File: config.mk
export PLATFORM = ihp-sg13g2
export DESIGN_NAME = in_port_sw
export DESIGN_NICKNAME = d
export VERILOG_FILES = /design/src/rtl/in_port_pkg.sv /design/src/rtl/in_port_debounce.sv /design/src/rtl/in_port_sw.sv
export SDC_FILE = /design/constraint.sdc
export NUM_CORES = 1
export LEC_CHECK = 0
export BUFFER_PORTS_ARGS = -buffer_cell sg13g2_buf_4
export CAP_MARGIN = 20
export CORE_ASPECT_RATIO = 1.1
export CORE_MARGIN = 20
export CORE_UTILIZATION = 30
export DETAILED_ROUTE_END_ITERATION = 6
export GPL_ROUTABILITY_DRIVEN = 0
export PLACE_DENSITY = 0.57
export RECOVER_POWER = 100
export SYNTH_ARGS = -nofsm -noshare
export SYNTH_HDL_FRONTEND = slang
export SYNTH_SLANG_ARGS = --single-unit
File: constraint.sdc
create_clock -name clock -period 1.6 [get_ports clock]
set_input_delay 0.16 -clock clock [delete_from_list [all_inputs] [get_ports clock]]
set_output_delay 0.16 -clock clock [all_outputs]
set_load 0.02 [all_outputs]
File: src/rtl/in_port_pkg.sv
// -----------------------------------------------------------------------------
// in_port_pkg
// Shared constants and helpers for the two-digit switch input port.
// The digit widths, the clamp limit and the value width live here so the
// debounce block and the top level agree on them.
// -----------------------------------------------------------------------------
package in_port_pkg;

    // CPU read-bus width
    localparam int DATA_W  = 32;
    // Width of one BCD-style switch digit
    localparam int DIGIT_W = 4;
    // Largest legal decimal digit
    localparam logic [DIGIT_W-1:0] DIGIT_MAX = 4'd9;
    // Width of tens*10+units (0..99 fits in 7 bits)
    localparam int VALUE_W = 7;
    // Weight of the tens digit, already at value width
    localparam logic [VALUE_W-1:0] TEN_WEIGHT = 7'd10;

    // Limit a raw switch digit to the decimal range 0..9.
    function automatic logic [DIGIT_W-1:0] clamp_digit(input logic [DIGIT_W-1:0] d);
        logic [DIGIT_W-1:0] r;
        if (d > DIGIT_MAX) begin
            r = DIGIT_MAX;
        end else begin
            r = d;
        end
        return r;
    endfunction

    // Flag a raw switch digit that lies outside the decimal range.
    function automatic logic digit_over(input logic [DIGIT_W-1:0] d);
        return (d > DIGIT_MAX);
    endfunction

    // Combine two clamped digits into tens*10+units at value width.
    function automatic logic [VALUE_W-1:0] digits_to_value(
        input logic [DIGIT_W-1:0] ten_c,
        input logic [DIGIT_W-1:0] mod_c
    );
        logic [VALUE_W-1:0] ten_w;
        logic [VALUE_W-1:0] mod_w;
        ten_w = {3'b000, ten_c};
        mod_w = {3'b000, mod_c};
        return (ten_w * TEN_WEIGHT) + mod_w;
    endfunction

endpackage : in_port_pkg

File: src/rtl/in_port_debounce.sv
// -----------------------------------------------------------------------------
// in_port_debounce
// Two-flop synchroniser followed by a whole-vector debouncer. A new input
// pattern must stay unchanged for DEBOUNCE_CYCLES consecutive cycles before
// it is copied into the stable register. Any change of any bit restarts the
// count, so a glitch shorter than the window never reaches the output.
// -----------------------------------------------------------------------------
module in_port_debounce
    import in_port_pkg::*;
#(
    parameter int WIDTH           = 8,
    parameter int DEBOUNCE_CYCLES = 50000,
    localparam int CNT_W          = $clog2(DEBOUNCE_CYCLES + 1)
) (
    input  logic             clock,
    input  logic             resetn,
    input  logic [WIDTH-1:0] din,
    output logic [WIDTH-1:0] stable
);

    // Terminal count: the candidate has been seen DEBOUNCE_CYCLES times
    localparam logic [CNT_W-1:0] CNT_MAX = CNT_W'(DEBOUNCE_CYCLES - 1);
    localparam logic [CNT_W-1:0] CNT_ONE = CNT_W'(1);

    logic [WIDTH-1:0] sync1_q;
    logic [WIDTH-1:0] sync2_q;
    logic [WIDTH-1:0] cand_q;
    logic [WIDTH-1:0] cand_d;
    logic [CNT_W-1:0] cnt_q;
    logic [CNT_W-1:0] cnt_d;
    logic [WIDTH-1:0] stable_q;
    logic [WIDTH-1:0] stable_d;
    logic [WIDTH-1:0] raw_s;

    assign raw_s = sync2_q;

    // Synchroniser chain: brings the asynchronous switches into the clock domain
    always_ff @(posedge clock or negedge resetn) begin
        if (!resetn) begin
            sync1_q <= '0;
            sync2_q <= '0;
        end else begin
            sync1_q <= din;
            sync2_q <= sync1_q;
        end
    end

    // Debounce decision: restart on change, count while steady, then commit
    always_comb begin
        cand_d   = cand_q;
        cnt_d    = cnt_q;
        stable_d = stable_q;
        if (raw_s != cand_q) begin
            cand_d = raw_s;
            cnt_d  = '0;
        end else if (cnt_q < CNT_MAX) begin
            cnt_d = cnt_q + CNT_ONE;
        end else if (cand_q != stable_q) begin
            // counter is saturated here; it only restarts on a new change
            stable_d = cand_q;
        end else begin
            stable_d = stable_q;
        end
    end

    // Debounce state registers
    always_ff @(posedge clock or negedge resetn) begin
        if (!resetn) begin
            cand_q   <= '0;
            cnt_q    <= '0;
            stable_q <= '0;
        end else begin
            cand_q   <= cand_d;
            cnt_q    <= cnt_d;
            stable_q <= stable_d;
        end
    end

    assign stable = stable_q;

endmodule : in_port_debounce

File: src/rtl/in_port_sw.sv
// -----------------------------------------------------------------------------
// in_port_sw
// Two-digit switch input port for the CPU I/O bus. The tens and units switch
// groups are synchronised and debounced together, each digit is clamped to
// 0..9, and tens*10+units is presented zero-extended on data_out.
// data_valid flags an unread new value and is cleared by the rd_en strobe;
// a new value arriving together with a read keeps the flag set.
//
// Build option: define IN_PORT_IRQ_EN to add the irq output, a one-cycle
// pulse on the cycle after data_valid rises.
// -----------------------------------------------------------------------------
module in_port_sw
    import in_port_pkg::*;
#(
    parameter int DEBOUNCE_CYCLES = 50000
) (
    input  logic              clock,
    input  logic              resetn,
    input  logic [DIGIT_W-1:0] sw_ten,
    input  logic [DIGIT_W-1:0] sw_mod,
    input  logic              rd_en,
    output logic [DATA_W-1:0] data_out,
    output logic              data_valid,
    output logic              err_digit
`ifdef IN_PORT_IRQ_EN
    ,
    output logic              irq
`endif
);

    localparam int SW_W = 2 * DIGIT_W;

    logic [SW_W-1:0]    stable_s;
    logic [DIGIT_W-1:0] ten_s;
    logic [DIGIT_W-1:0] mod_s;
    logic [DIGIT_W-1:0] ten_c_s;
    logic [DIGIT_W-1:0] mod_c_s;
    logic [VALUE_W-1:0] value_s;
    logic               new_val_s;

    logic [DATA_W-1:0]  data_out_q;
    logic [DATA_W-1:0]  data_out_d;
    logic               data_valid_q;
    logic               data_valid_d;
    logic               err_digit_q;
    logic               err_digit_d;

    // Tens digit occupies the upper nibble of the debounced vector
    in_port_debounce #(
        .WIDTH           (SW_W),
        .DEBOUNCE_CYCLES (DEBOUNCE_CYCLES)
    ) u_debounce (
        .clock  (clock),
        .resetn (resetn),
        .din    ({sw_ten, sw_mod}),
        .stable (stable_s)
    );

    assign ten_s = stable_s[SW_W-1:DIGIT_W];
    assign mod_s = stable_s[DIGIT_W-1:0];

    // Conversion of the stable digits into the binary value and next outputs
    always_comb begin
        ten_c_s      = clamp_digit(ten_s);
        mod_c_s      = clamp_digit(mod_s);
        value_s      = digits_to_value(ten_c_s, mod_c_s);
        data_out_d   = {{(DATA_W - VALUE_W){1'b0}}, value_s};
        err_digit_d  = digit_over(ten_s) | digit_over(mod_s);
        // compare on the clamped value so out-of-range wiggles stay silent
        new_val_s    = (data_out_d != data_out_q);
        data_valid_d = data_valid_q;
        if (new_val_s) begin
            // a fresh value wins over a simultaneous read
            data_valid_d = 1'b1;
        end else if (rd_en) begin
            data_valid_d = 1'b0;
        end else begin
            data_valid_d = data_valid_q;
        end
    end

    // Output registers seen by the CPU bus
    always_ff @(posedge clock or negedge resetn) begin
        if (!resetn) begin
            data_out_q   <= '0;
            data_valid_q <= 1'b0;
            err_digit_q  <= 1'b0;
        end else begin
            data_out_q   <= data_out_d;
            data_valid_q <= data_valid_d;
            err_digit_q  <= err_digit_d;
        end
    end

    assign data_out   = data_out_q;
    assign data_valid = data_valid_q;
    assign err_digit  = err_digit_q;

`ifdef IN_PORT_IRQ_EN
    logic dv_prev_q;
    logic dv_prev_d;
    logic irq_q;
    logic irq_d;

    // Rising-edge detect on data_valid, one cycle behind the flag itself
    always_comb begin
        dv_prev_d = data_valid_q;
        irq_d     = data_valid_q & ~dv_prev_q;
    end

    // Interrupt pulse registers
    always_ff @(posedge clock or negedge resetn) begin
        if (!resetn) begin
            dv_prev_q <= 1'b0;
            irq_q     <= 1'b0;
        end else begin
            dv_prev_q <= dv_prev_d;
            irq_q     <= irq_d;
        end
    end

    assign irq = irq_q;
`endif

endmodule : in_port_sw

# Yosys cells after proc, flatten, opt, wreduce, memory -nomap -nowiden
# Index checks and enable logic that the tools add are counted.
# word_totals
regBits	57
elab_cells	29
input_bits	11
# op_classes
mux	6
mul	1
n_bitwise	3
eq_ne	3
n_addsub	2
n_reduce_logical	3
order_cmp	3
# op_table
op	n
$mux W16	2
$add A16 B1 Y16 const B	1
$lt A16 B16 Y1 const B	1
$ne A8 B8 Y1	2
$gt A4 B4 Y1 const B	2
$mux W4	2
$add A7 B4 Y7	1
$ne A7 B7 Y1	1
$mul A4 B3 Y6 const B	1
$reduce_bool A2 Y1	2
$reduce_and A3 Y1	1
$mux W1	2
$not A1 Y1	2
$or A1 B1 Y1	1

# Logic depth before layout (Yosys ltp)
# Gate-level depths: netlist of the first run.
# depth
word_depth	6
mapped_depth	8
ltp_nobuf	7

# Hierarchy
# Synthesis of the first run repeated with hierarchy kept, for this count alone.
# hier_totals
hier_cells	262
area_unflattened_um2	4978.6
# modules_own_cells
mod	instances	cells_each	area_per_inst_um2
in_port_debounce	1	165	3676.0
in_port_sw	1	97	1302.7

# Least setup slack after synthesis of the first run
# Ideal clock, no wire load.
# synth_timing
path_type	register to register
from	register u_debounce.cnt_q[11]
to	register u_debounce.cnt_q[6]
path_stages_with_launch	9
required_time_ns	1.478
slack_ns	0.427
path_buffers	1
setup_time_ns	0.122
t_arrival_ns	1.051
cell_sequence	dfrbpq_1 -> nor4_2 -> nand2_1 -> o21ai_1 -> buf_4 -> nor2b_2 -> nand3_1 -> xnor2_1 -> nor2_1
# synth_between
elab_chain_cells	2
# synth_rtl
item	line_no	source
start: declaration	in_port_debounce.sv:29	logic [CNT_W-1:0] cnt_q;
start signal: assignment	in_port_debounce.sv:74	cnt_q <= cnt_d;
$lt A16 B16 Y1	in_port_debounce.sv:56	end else if (cnt_q < CNT_MAX) begin
$reduce_bool A2 Y1 (no source line)	-	
# No other way between the ends.
# A chain may end at the register's enable or synchronous reset.

# Worst setup path after layout of the first run
# Same ends and word-level chain as after synthesis.

==> results of run 1 <==
-- power groups by stage --
stage / clock network [mW] / registers [mW] / logic, mW
3_5_place_dp: 0 / 1.96 / 0.0750
4_1_cts: 1.21 / 1.95 / 0.0872
5_1_grt: 1.26 / 1.95 / 0.0952
2_1_floorplan: 0 / 1.96 / 0.0532
3_3_place_gp: 0 / 1.96 / 0.0749
6_report: 1.18 / 1.95 / 0.0856
-- worst min-delay path by stage --
stage	cells past startpoint	slack [ns]	start	endpoint
finish	0	0.19	u_debounce.sync1_q[7]	u_debounce.raw_s[7]
global route	0	0.19	u_debounce.sync1_q[5]	u_debounce.raw_s[5]
CTS	2	0.18	resetn	u_debounce.cand_q[4]
detailed placement	0	0.18	u_debounce.sync1_q[3]	u_debounce.raw_s[3]
global placement	0	0.18	u_debounce.sync1_q[3]	u_debounce.raw_s[3]
floorplan	0	0.18	u_debounce.sync1_q[0]	u_debounce.raw_s[0]
-- metrics by stage --
stage          instances  cell area, sq um  power [mW]
2_1_floorplan        312              5270        2.02
3_3_place_gp         312              5370        2.04
3_5_place_dp         312              5370        2.04
4_1_cts              344              5930        3.24
5_1_grt              344              5830        3.30
6_report             344              5830        3.21
-- worst register-to-register path, stage by stage, from the launching register on --
cell      delay [ns]
dfrbpq_1        0.20
nor4_1          0.22
nand2_1         0.09
o21ai_1         0.13
buf_1           0.16
nor2b_1         0.21
nand3_1         0.13
xnor2_1         0.11
nor2_1          0.05
-- sequential cells by signal (all words and copies together), names as in the netlist --
name / cells
u_debounce.cnt_q: 16
u_debounce.stable: 8
u_debounce.raw_s: 8
u_debounce.sync1_q: 8
data_out: 7
data_valid: 1
u_debounce.cand_q: 8
err_digit: 1
-- routing by layer --
layer	up-vias	GRT usage, %	wire, um
Metal1	1053	-	-
Metal2	819	9.04	4200
Metal3	35	6.28	3270
Metal4	0	0	149
Metal5	-	0	0
-- area by class of cell --
| class | instances | area share, % |
|---|---|---|
| clock buffers | 17 | 6.72 |
| clock inverters | 7 | 0.653 |
| inverters | 9 | 0.840 |
| multi-input cells | 176 | 31.8 |
| flip-flops and latches | 57 | 47.9 |
| tie cells | 25 | 3.11 |
| repair buffers | 53 | 8.96 |
-- placed cells by master (no fill, tap or decap) --
cell / n
inv_1: 16
nand2_2: 1
dfrbpq_1: 57
mux2_1: 7
and4_1: 2
nand2_1: 16
nand3_1: 8
nor3_1: 4
nor2_1: 26
buf_8: 16
nor2b_1: 4
xnor2_1: 16
buf_1: 36
xor2_1: 21
and2_1: 3
dlygate4sd3_1: 8
buf_4: 2
nor4_1: 4
a21oi_1: 11
a21o_1: 3
dlygate4sd2_1: 8
and3_1: 2
a22oi_1: 6
tielo: 25
nand4_1: 7
or3_1: 1
nand2b_1: 9
o21ai_1: 17
a221oi_1: 1
or2_1: 7
-- repair_timing --
item,CTS,global route
endpoints found under the setup margin,0,0
hold endpoints to repair,8,0
hold buffers,8,0
resized for setup,0,0
-- cells by family (layout without fill, tap and decap cells) --
group	after synthesis	after routing	share of synthesized area [%]
XOR/XNOR	37	37	10.5
AO/OA/AOI/OAI	38	38	7.30
other	1	25	0.143
buffers and inverters	54	86	8.13
multiplexers	7	7	2.49
flip-flops	57	57	54.8
AND/OR/NAND/NOR	94	94	16.5
==> flow_summary.yaml, run 1 <==
critical_path:
  path_depth: 8
  cp-end-kind: "register"
  critical_path.top_delay_family: "simple AND/OR/NAND/NOR gates"
  endpoint: "u_debounce.cnt_q[6]"
  critPathLaunch: "u_debounce.cnt_q[11]"
  r2r-start: "u_debounce.cnt_q[11]"
  slowest_delay_ns: 0.22
  worst-path-max-fanout: 6
  crit_chain: "nor4_1 -> nand2_1 -> o21ai_1 -> buf_1 -> nor2b_1 -> nand3_1 -> xnor2_1 -> nor2_1"
  worst-setup-path-type: "reg -> reg"
  cp_slowest_cell: "nor4_1"
  reg2reg_to: "u_debounce.cnt_q[6]"
  rrSetupSlack_ns: 0.17
  worstSetupStartpointType: "register"
  arrival_ns: 1.63
  path_buf_inv: 1
  required_ns: 1.80
  reg2reg_depth: 8
synthesis:
  yosysTopAreaCell: "dfrbpq_1"
  ys_ff_latch: 57
  synthDistinctLibCells: 31
  synth_warnings: 1
  synth-main-ff-cell: "dfrbpq_1"
  syn_avg_cell_area_sq_um: 17.7
  seq_area_frac_synth_pct: 54.8
  synth_cells: 288
  synth_common_cells: "dfrbpq_1 (57), buf_1 (36), nor2_1 (26), xor2_1 (21), o21ai_1 (17)"
  synth_most_common_cell: "dfrbpq_1"
  synth_area_leaders: "dfrbpq_1 (55%), xor2_1 (6.0%), buf_1 (5.1%), xnor2_1 (4.6%), nor2_1 (3.7%)"
  syn_area_sq_mm: 0.00509
  synth_top_area_share_pct: 54.8
power:
  combPwrFrac_pct: 2.7
  powerDensity_mw_per_mm2: 550
  power_frac_seq_pct: 60.6
  p_sw_share_pct: 14.9
  p_int_mw: 2.73
  peakVddDrop_mv: 6.08
  clkPwrFrac_pct: 36.7
  power.leakage_nw: 687
  p_switching_mw: 0.477
floorplanning:
  core_sq_mm: 0.0164
  die_h_um: 177
  rows: 35
  taps: 0
  die_w_um: 164
  dieArea_sq_mm: 0.0290
  ioPinCount: 45
  start_util_pct: 31.1
run_status:
  outcome: "finished with violations"
  violations: "fanout limit"
timing:
  fmax_mhz: 701
  max_slew_margin_pct: 87.9
  finalClockSkew_ns: 0.00496
  worst_pin_slew_ns: 0.303
  drv_fanout: 1
  finalSetupTns_ns: 0
  hold_violations: 0
  fin_crit_sh_pct: 89.1
  fin_hold_ws_ns: 0.193
  period_minus_slack_ns: 1.43
  timing.final.ws_setup_ns: 0.174
  rsz0062_at_grt: "false"
  finalSetupViolCount: 0
  drv_slew: 0
cells_and_area:
  diodes: 0
  multiInputGateArea_sq_mm: 0.00186
  drive_gt1_share_pct: 5.52
  seqCellArea_sq_mm: 0.00279
  fillers: 1049
  syn_to_final_growth_pct: 14.5
  post-route-util_pct: 35.6
  fin_nets: 350
hold_path:
  hp-class: "reg -> reg"
global_route:
  grt_pass1_wl_mm: 12.2
  grt_overflow: 0
  grt_max_degree: 17
  track_usage_pct: 3.76
  grt_antenna_before_repair: 0
  grt_pass1_vias: 1988
placement:
  pre_cts_ws_ns: 0.187
  dpl.hpwl_mm: 5.85
  numPortBuffers: 19
clock_tree:
  root_buffer: "buf_4"
  postCtsSetupRepairBufs: 0
  cts_buffer_depth: 2
  htreeDepth: 4
  clk_latency_ns: 0.32
  numCtsBuffers: 17
  clock-sinks: 57
  cts_tree: "built"
  clk_pin_slew_worst_paths_ns: 0.03
detailed_routing:
  ant_nets: 0
  viasPerCell: 5.54
  via_count: 1907
  drtPass1Iterations: 4
  drc_errors: 0
  routed_wl_mm: 7.62
  wl_per_cell_um: 22.1
  drt-initial-drc-count: 83
run:
  drv_cap: 0
No activity file was read; power rests on OpenSTA's default activity.
==> run 2: changes to the inputs <==
--- a/config.mk
+++ b/config.mk
@@ -13,7 +13,7 @@
 export DETAILED_ROUTE_END_ITERATION = 6
 export GPL_ROUTABILITY_DRIVEN = 0
 export PLACE_DENSITY = 0.57
-export RECOVER_POWER = 100
+export RECOVER_POWER = 25
 export SYNTH_ARGS = -nofsm -noshare
 export SYNTH_HDL_FRONTEND = slang
 export SYNTH_SLANG_ARGS = --single-unit
==> flow_summary.yaml, run 2 (synthesis results as in run 1) <==
global_route:
  grt_max_degree: 17
  grt_pass1_wl_mm: 12.2
  grt_pass1_vias: 1988
  grt_overflow: 0
  track_usage_pct: 3.76
  grt_antenna_before_repair: 0
run_status:
  outcome: "finished with violations"
  violations: "fanout limit"
detailed_routing:
  ant_nets: 0
  drt-initial-drc-count: 92
  viasPerCell: 5.55
  via_count: 1910
  routed_wl_mm: 7.62
  drc_errors: 0
  drtPass1Iterations: 4
  wl_per_cell_um: 22.1
power:
  peakVddDrop_mv: 6.07
  combPwrFrac_pct: 2.7
  clkPwrFrac_pct: 36.7
  p_sw_share_pct: 14.9
  powerDensity_mw_per_mm2: 543
  p_switching_mw: 0.478
  power.leakage_nw: 687
  p_int_mw: 2.73
  power_frac_seq_pct: 60.6
  total_power_mw: 3.21
cells_and_area:
  largest_register_ffs: 16
  syn_to_final_growth_pct: 16.3
  drive_gt1_share_pct: 11.3
  final_cell_mix: "dfrbpq_1 (57), buf_1 (27), nor2_1 (26)"
  regMostFlops: "u_debounce.cnt_q"
  fin_nets: 350
  final_common_cell: "dfrbpq_1"
  diodes: 0
floorplanning:
  die_h_um: 177
  die_w_um: 164
  taps: 0
  ioPinCount: 45
  core_sq_mm: 0.0164
  start_util_pct: 31.1
  dieArea_sq_mm: 0.0290
  rows: 35
timing:
  period_minus_slack_ns: 1.40
  fin_crit_sh_pct: 87.6
  finalSetupViolCount: 0
  finalClockSkew_ns: 0.00484
  rsz0062_at_grt: "false"
  hold_violations: 0
  worst_pin_slew_ns: 0.258
  drv_slew: 0
  fmax_mhz: 713
  drv_fanout: 1
  finalSetupTns_ns: 0
  max_slew_margin_pct: 89.7
critical_path:
  arrival_ns: 1.59
  worstSetupStartpointType: "register"
  worst-setup-path-type: "reg -> reg"
  worst-path-max-fanout: 8
  cp-end-kind: "register"
  required_ns: 1.79
  rrSetupSlack_ns: 0.20
clock_tree:
  clk_latency_ns: 0.32
  root_buffer: "buf_4"
  cts_tree: "built"
  postCtsSetupRepairBufs: 0
  numCtsBuffers: 17
  cts_buffer_depth: 2
  clk_pin_slew_worst_paths_ns: 0.03
  htreeDepth: 4
  clock-sinks: 57
placement:
  dpl.hpwl_mm: 5.85
  numPortBuffers: 19
hold_path:
  hp-class: "reg -> reg"
run:
  drv_cap: 0
## run 2: routing by layer
layer | GRT usage (%) | vias to the layer above | wire length, um
Metal5 | 0 | - | 21
Metal4 | 0 | 2 | 144
Metal3 | 6.28 | 34 | 3260
Metal2 | 9.04 | 823 | 4200
Metal1 | - | 1051 | -
## run 2: power groups by stage
stage	clock network, mW	registers, mW	logic [mW]
after global routing	1.26	1.95	0.0979
final	1.18	1.95	0.0882
after CTS	1.21	1.95	0.0872
after global placement	0	1.96	0.0749
after floorplan	0	1.96	0.0532
after detailed placement	0	1.96	0.0750
## run 2: metrics by stage
stage / hold slack [ns] / util [%] / area [sq um] / std cells / worst slack (ns)
2_1_floorplan: 0.184 / - / 5270 / 312 / 0.427
3_5_place_dp: 0.184 / 32.8 / 5370 / 312 / 0.187
5_1_grt: 0.189 / 36.1 / 5920 / 344 / 0.0353
6_report: 0.193 / 36.1 / 5920 / 344 / 0.198
3_3_place_gp: 0.184 / 32.8 / 5370 / 312 / 0.206
4_1_cts: 0.180 / 36.2 / 5930 / 344 / 0.184
## run 2: path summary, 6_finish.rpt
kind | startpoint | to | depth (start not counted)
max reg2reg | u_debounce.stable[5] | data_valid | 8
min in group asynchronous | resetn | u_debounce.cnt_q[14] | 2
min | u_debounce.sync1_q[7] | u_debounce.raw_s[7] | 0
max in group asynchronous | resetn | u_debounce.stable[6] | 3
max | u_debounce.stable[5] | data_valid | 8
min reg2reg | u_debounce.sync1_q[7] | u_debounce.raw_s[7] | 0
## run 2: critical path, cell delays in order, from the launching register on
cell and delay, ns:
dfrbpq_1 0.27, buf_1 0.19, buf_1 0.15, nor2_1 0.06
a21o_1 0.11, a22oi_1 0.12, xor2_1 0.14, and4_1 0.17
nand4_1 0.07
## run 2: final cells by class
class / count / area, sq um
clock buffers: 17 / 392
inverters: 9 / 49.0
fillers: 1036 / 10500
tie cells: 25 / 181
flip-flops and latches: 57 / 2790
repair buffers: 53 / 588
clock inverters: 7 / 38.1
multi-input cells: 176 / 1880
## run 2: timing repair
item                                   in CTS  in global routing
endpoints found under the hold margin       8                  0
gates resized for setup                     0                  0
hold buffers                                8                  0
==> run 3: changes to the inputs <==
--- a/config.mk
+++ b/config.mk
@@ -5,14 +5,14 @@
 export SDC_FILE = /design/constraint.sdc
 export NUM_CORES = 1
 export LEC_CHECK = 0
-export BUFFER_PORTS_ARGS = -buffer_cell sg13g2_buf_4
 export CAP_MARGIN = 20
 export CORE_ASPECT_RATIO = 1.1
 export CORE_MARGIN = 20
 export CORE_UTILIZATION = 30
 export DETAILED_ROUTE_END_ITERATION = 6
+export DONT_BUFFER_PORTS = 1
 export GPL_ROUTABILITY_DRIVEN = 0
-export PLACE_DENSITY = 0.57
+export PLACE_DENSITY = 0.54
 export RECOVER_POWER = 25
 export SYNTH_ARGS = -nofsm -noshare
 export SYNTH_HDL_FRONTEND = slang
==> flow_summary.yaml, run 3 (synthesis results as in run 1) <==
run_status:
  outcome: "finished with violations"
  violations: "fanout limit"
power:
  p_sw_share_pct: 15.2
  p_int_mw: 2.73
  powerDensity_mw_per_mm2: 563
  total_power_mw: 3.22
  peakVddDrop_mv: 5.81
  power_frac_seq_pct: 60.5
  combPwrFrac_pct: 2.5
  clkPwrFrac_pct: 37.0
  p_switching_mw: 0.490
  power.leakage_nw: 696
cells_and_area:
  diodes: 0
  drive_gt1_share_pct: 6.65
  syn_to_final_growth_pct: 12.2
  final_common_cell: "dfrbpq_1"
  post-route-util_pct: 34.9
  fin_nets: 337
  finalInstanceArea_sq_mm: 0.00571
  largest_register_ffs: 16
  final_cell_mix: "dfrbpq_1 (57), buf_1 (29), nor2_1 (26)"
  instances_no_fill: 331
  regMostFlops: "u_debounce.cnt_q"
floorplanning:
  rows: 35
  dieArea_sq_mm: 0.0290
  ioPinCount: 45
  taps: 0
  die_h_um: 177
  start_util_pct: 31.1
  die_w_um: 164
  core_sq_mm: 0.0164
clock_tree:
  clock-sinks: 57
  clk_latency_ns: 0.33
  postCtsSetupRepairBufs: 0
  cts_tree: "built"
  cts_resized: 0
  root_buffer: "buf_4"
  cts_buffer_depth: 2
  ctsHoldBuffers: 10
  htreeDepth: 4
  clk_pin_slew_worst_paths_ns: 0.03
  numCtsBuffers: 17
timing:
  finalSetupViolCount: 0
  fmax_mhz: 694
  drv_slew: 0
  worst_pin_slew_ns: 0.272
  drv_fanout: 1
  hold_violations: 0
  max_slew_margin_pct: 89.1
  finalSetupTns_ns: 0
  finalClockSkew_ns: 0.00334
  rsz0062_at_grt: "false"
  period_minus_slack_ns: 1.44
  fin_crit_sh_pct: 90.1
detailed_routing:
  wl_metal3_mm: 3.65
  dr_wl_metal4_um: 78
  drtPass1Iterations: 4
  via_count: 1877
  viasPerCell: 5.67
  metal2_length_mm: 4.43
  drc_errors: 0
  wl_per_cell_um: 24.6
  routed_wl_mm: 8.15
  drt-initial-drc-count: 95
  ant_nets: 0
run:
  drv_cap: 0
placement:
  place_inst: 289
  numPortBuffers: 0
  dpl.hpwl_mm: 5.54
  place_area_sq_mm: 0.00506
global_route:
  grt_pass1_vias: 1987
  track_usage_pct: 3.92
  grt_overflow: 0
  grt_max_degree: 50
  grt_antenna_before_repair: 0
  grt_pass1_wl_mm: 12.5
critical_path:
  required_ns: 1.80
  worstSetupStartpointType: "register"
  arrival_ns: 1.65
  cp-end-kind: "register"
  r2r-start: "u_debounce.cnt_q[11]"
  worst-path-max-fanout: 8
  worst-setup-path-type: "reg -> reg"
  critPathLaunch: "u_debounce.cnt_q[11]"
hold_path:
  hp-class: "in -> reg"
  hp-start: "rd_en"
[run 3: worst max-delay path: stages, from the launching register on]
cell	delay (ns)
dfrbpq_1	0.21
nor4_2	0.17
nand2_1	0.08
o21ai_1	0.17
buf_1	0.22
nor2b_2	0.19
nand3_1	0.11
xnor2_1	0.11
nor2_1	0.05
[run 3: through the flow]
step | hold slack (ns) | setup slack [ns]
global placement | 0.185 | 0.263
floorplan | 0.184 | 0.427
CTS | 0.165 | 0.0101
finish | 0.173 | 0.159
detailed placement | 0.185 | 0.168
global route | 0.193 | 0.0640
[run 3: cell type report]
type	instances	area, sq um
fill	1049	10700
multi-input combinational	176	1880
clock buffer	17	392
inverter	9	49.0
clock inverter	7	38.1
tie	25	181
timing repair buffer	40	383
sequential	57	2790
[run 3: final timing paths]
check / to / slack, ns / cells after the start
max reg2reg: u_debounce.cnt_q[6] / 0.16 / 8
min: data_valid / 0.17 / 6
max in group asynchronous: u_debounce.sync1_q[7] / 0.19 / 6
min reg2reg: u_debounce.raw_s[1] / 0.19 / 0
min in group asynchronous: u_debounce.cnt_q[7] / 0.48 / 2
max: u_debounce.cnt_q[6] / 0.16 / 8
[run 3: layer usage]
| metal | GRT usage [%] | vias up | share of wire [%] |
|---|---|---|---|
| Metal5 | 0 | - | 0 |
| Metal4 | 0 | 0 | 0.96 |
| Metal3 | 6.59 | 28 | 45 |
| Metal1 | - | 1024 | - |
| Metal2 | 9.39 | 825 | 54 |
[run 3: power by group through the flow]
stage / sequential, mW / clock, mW / combinational (mW)
global placement: 1.96 / 0 / 0.0397
global route: 1.95 / 1.28 / 0.0894
CTS: 1.95 / 1.22 / 0.0729
finish: 1.95 / 1.19 / 0.0804
detailed placement: 1.96 / 0 / 0.0395
floorplan: 1.96 / 0 / 0.0532
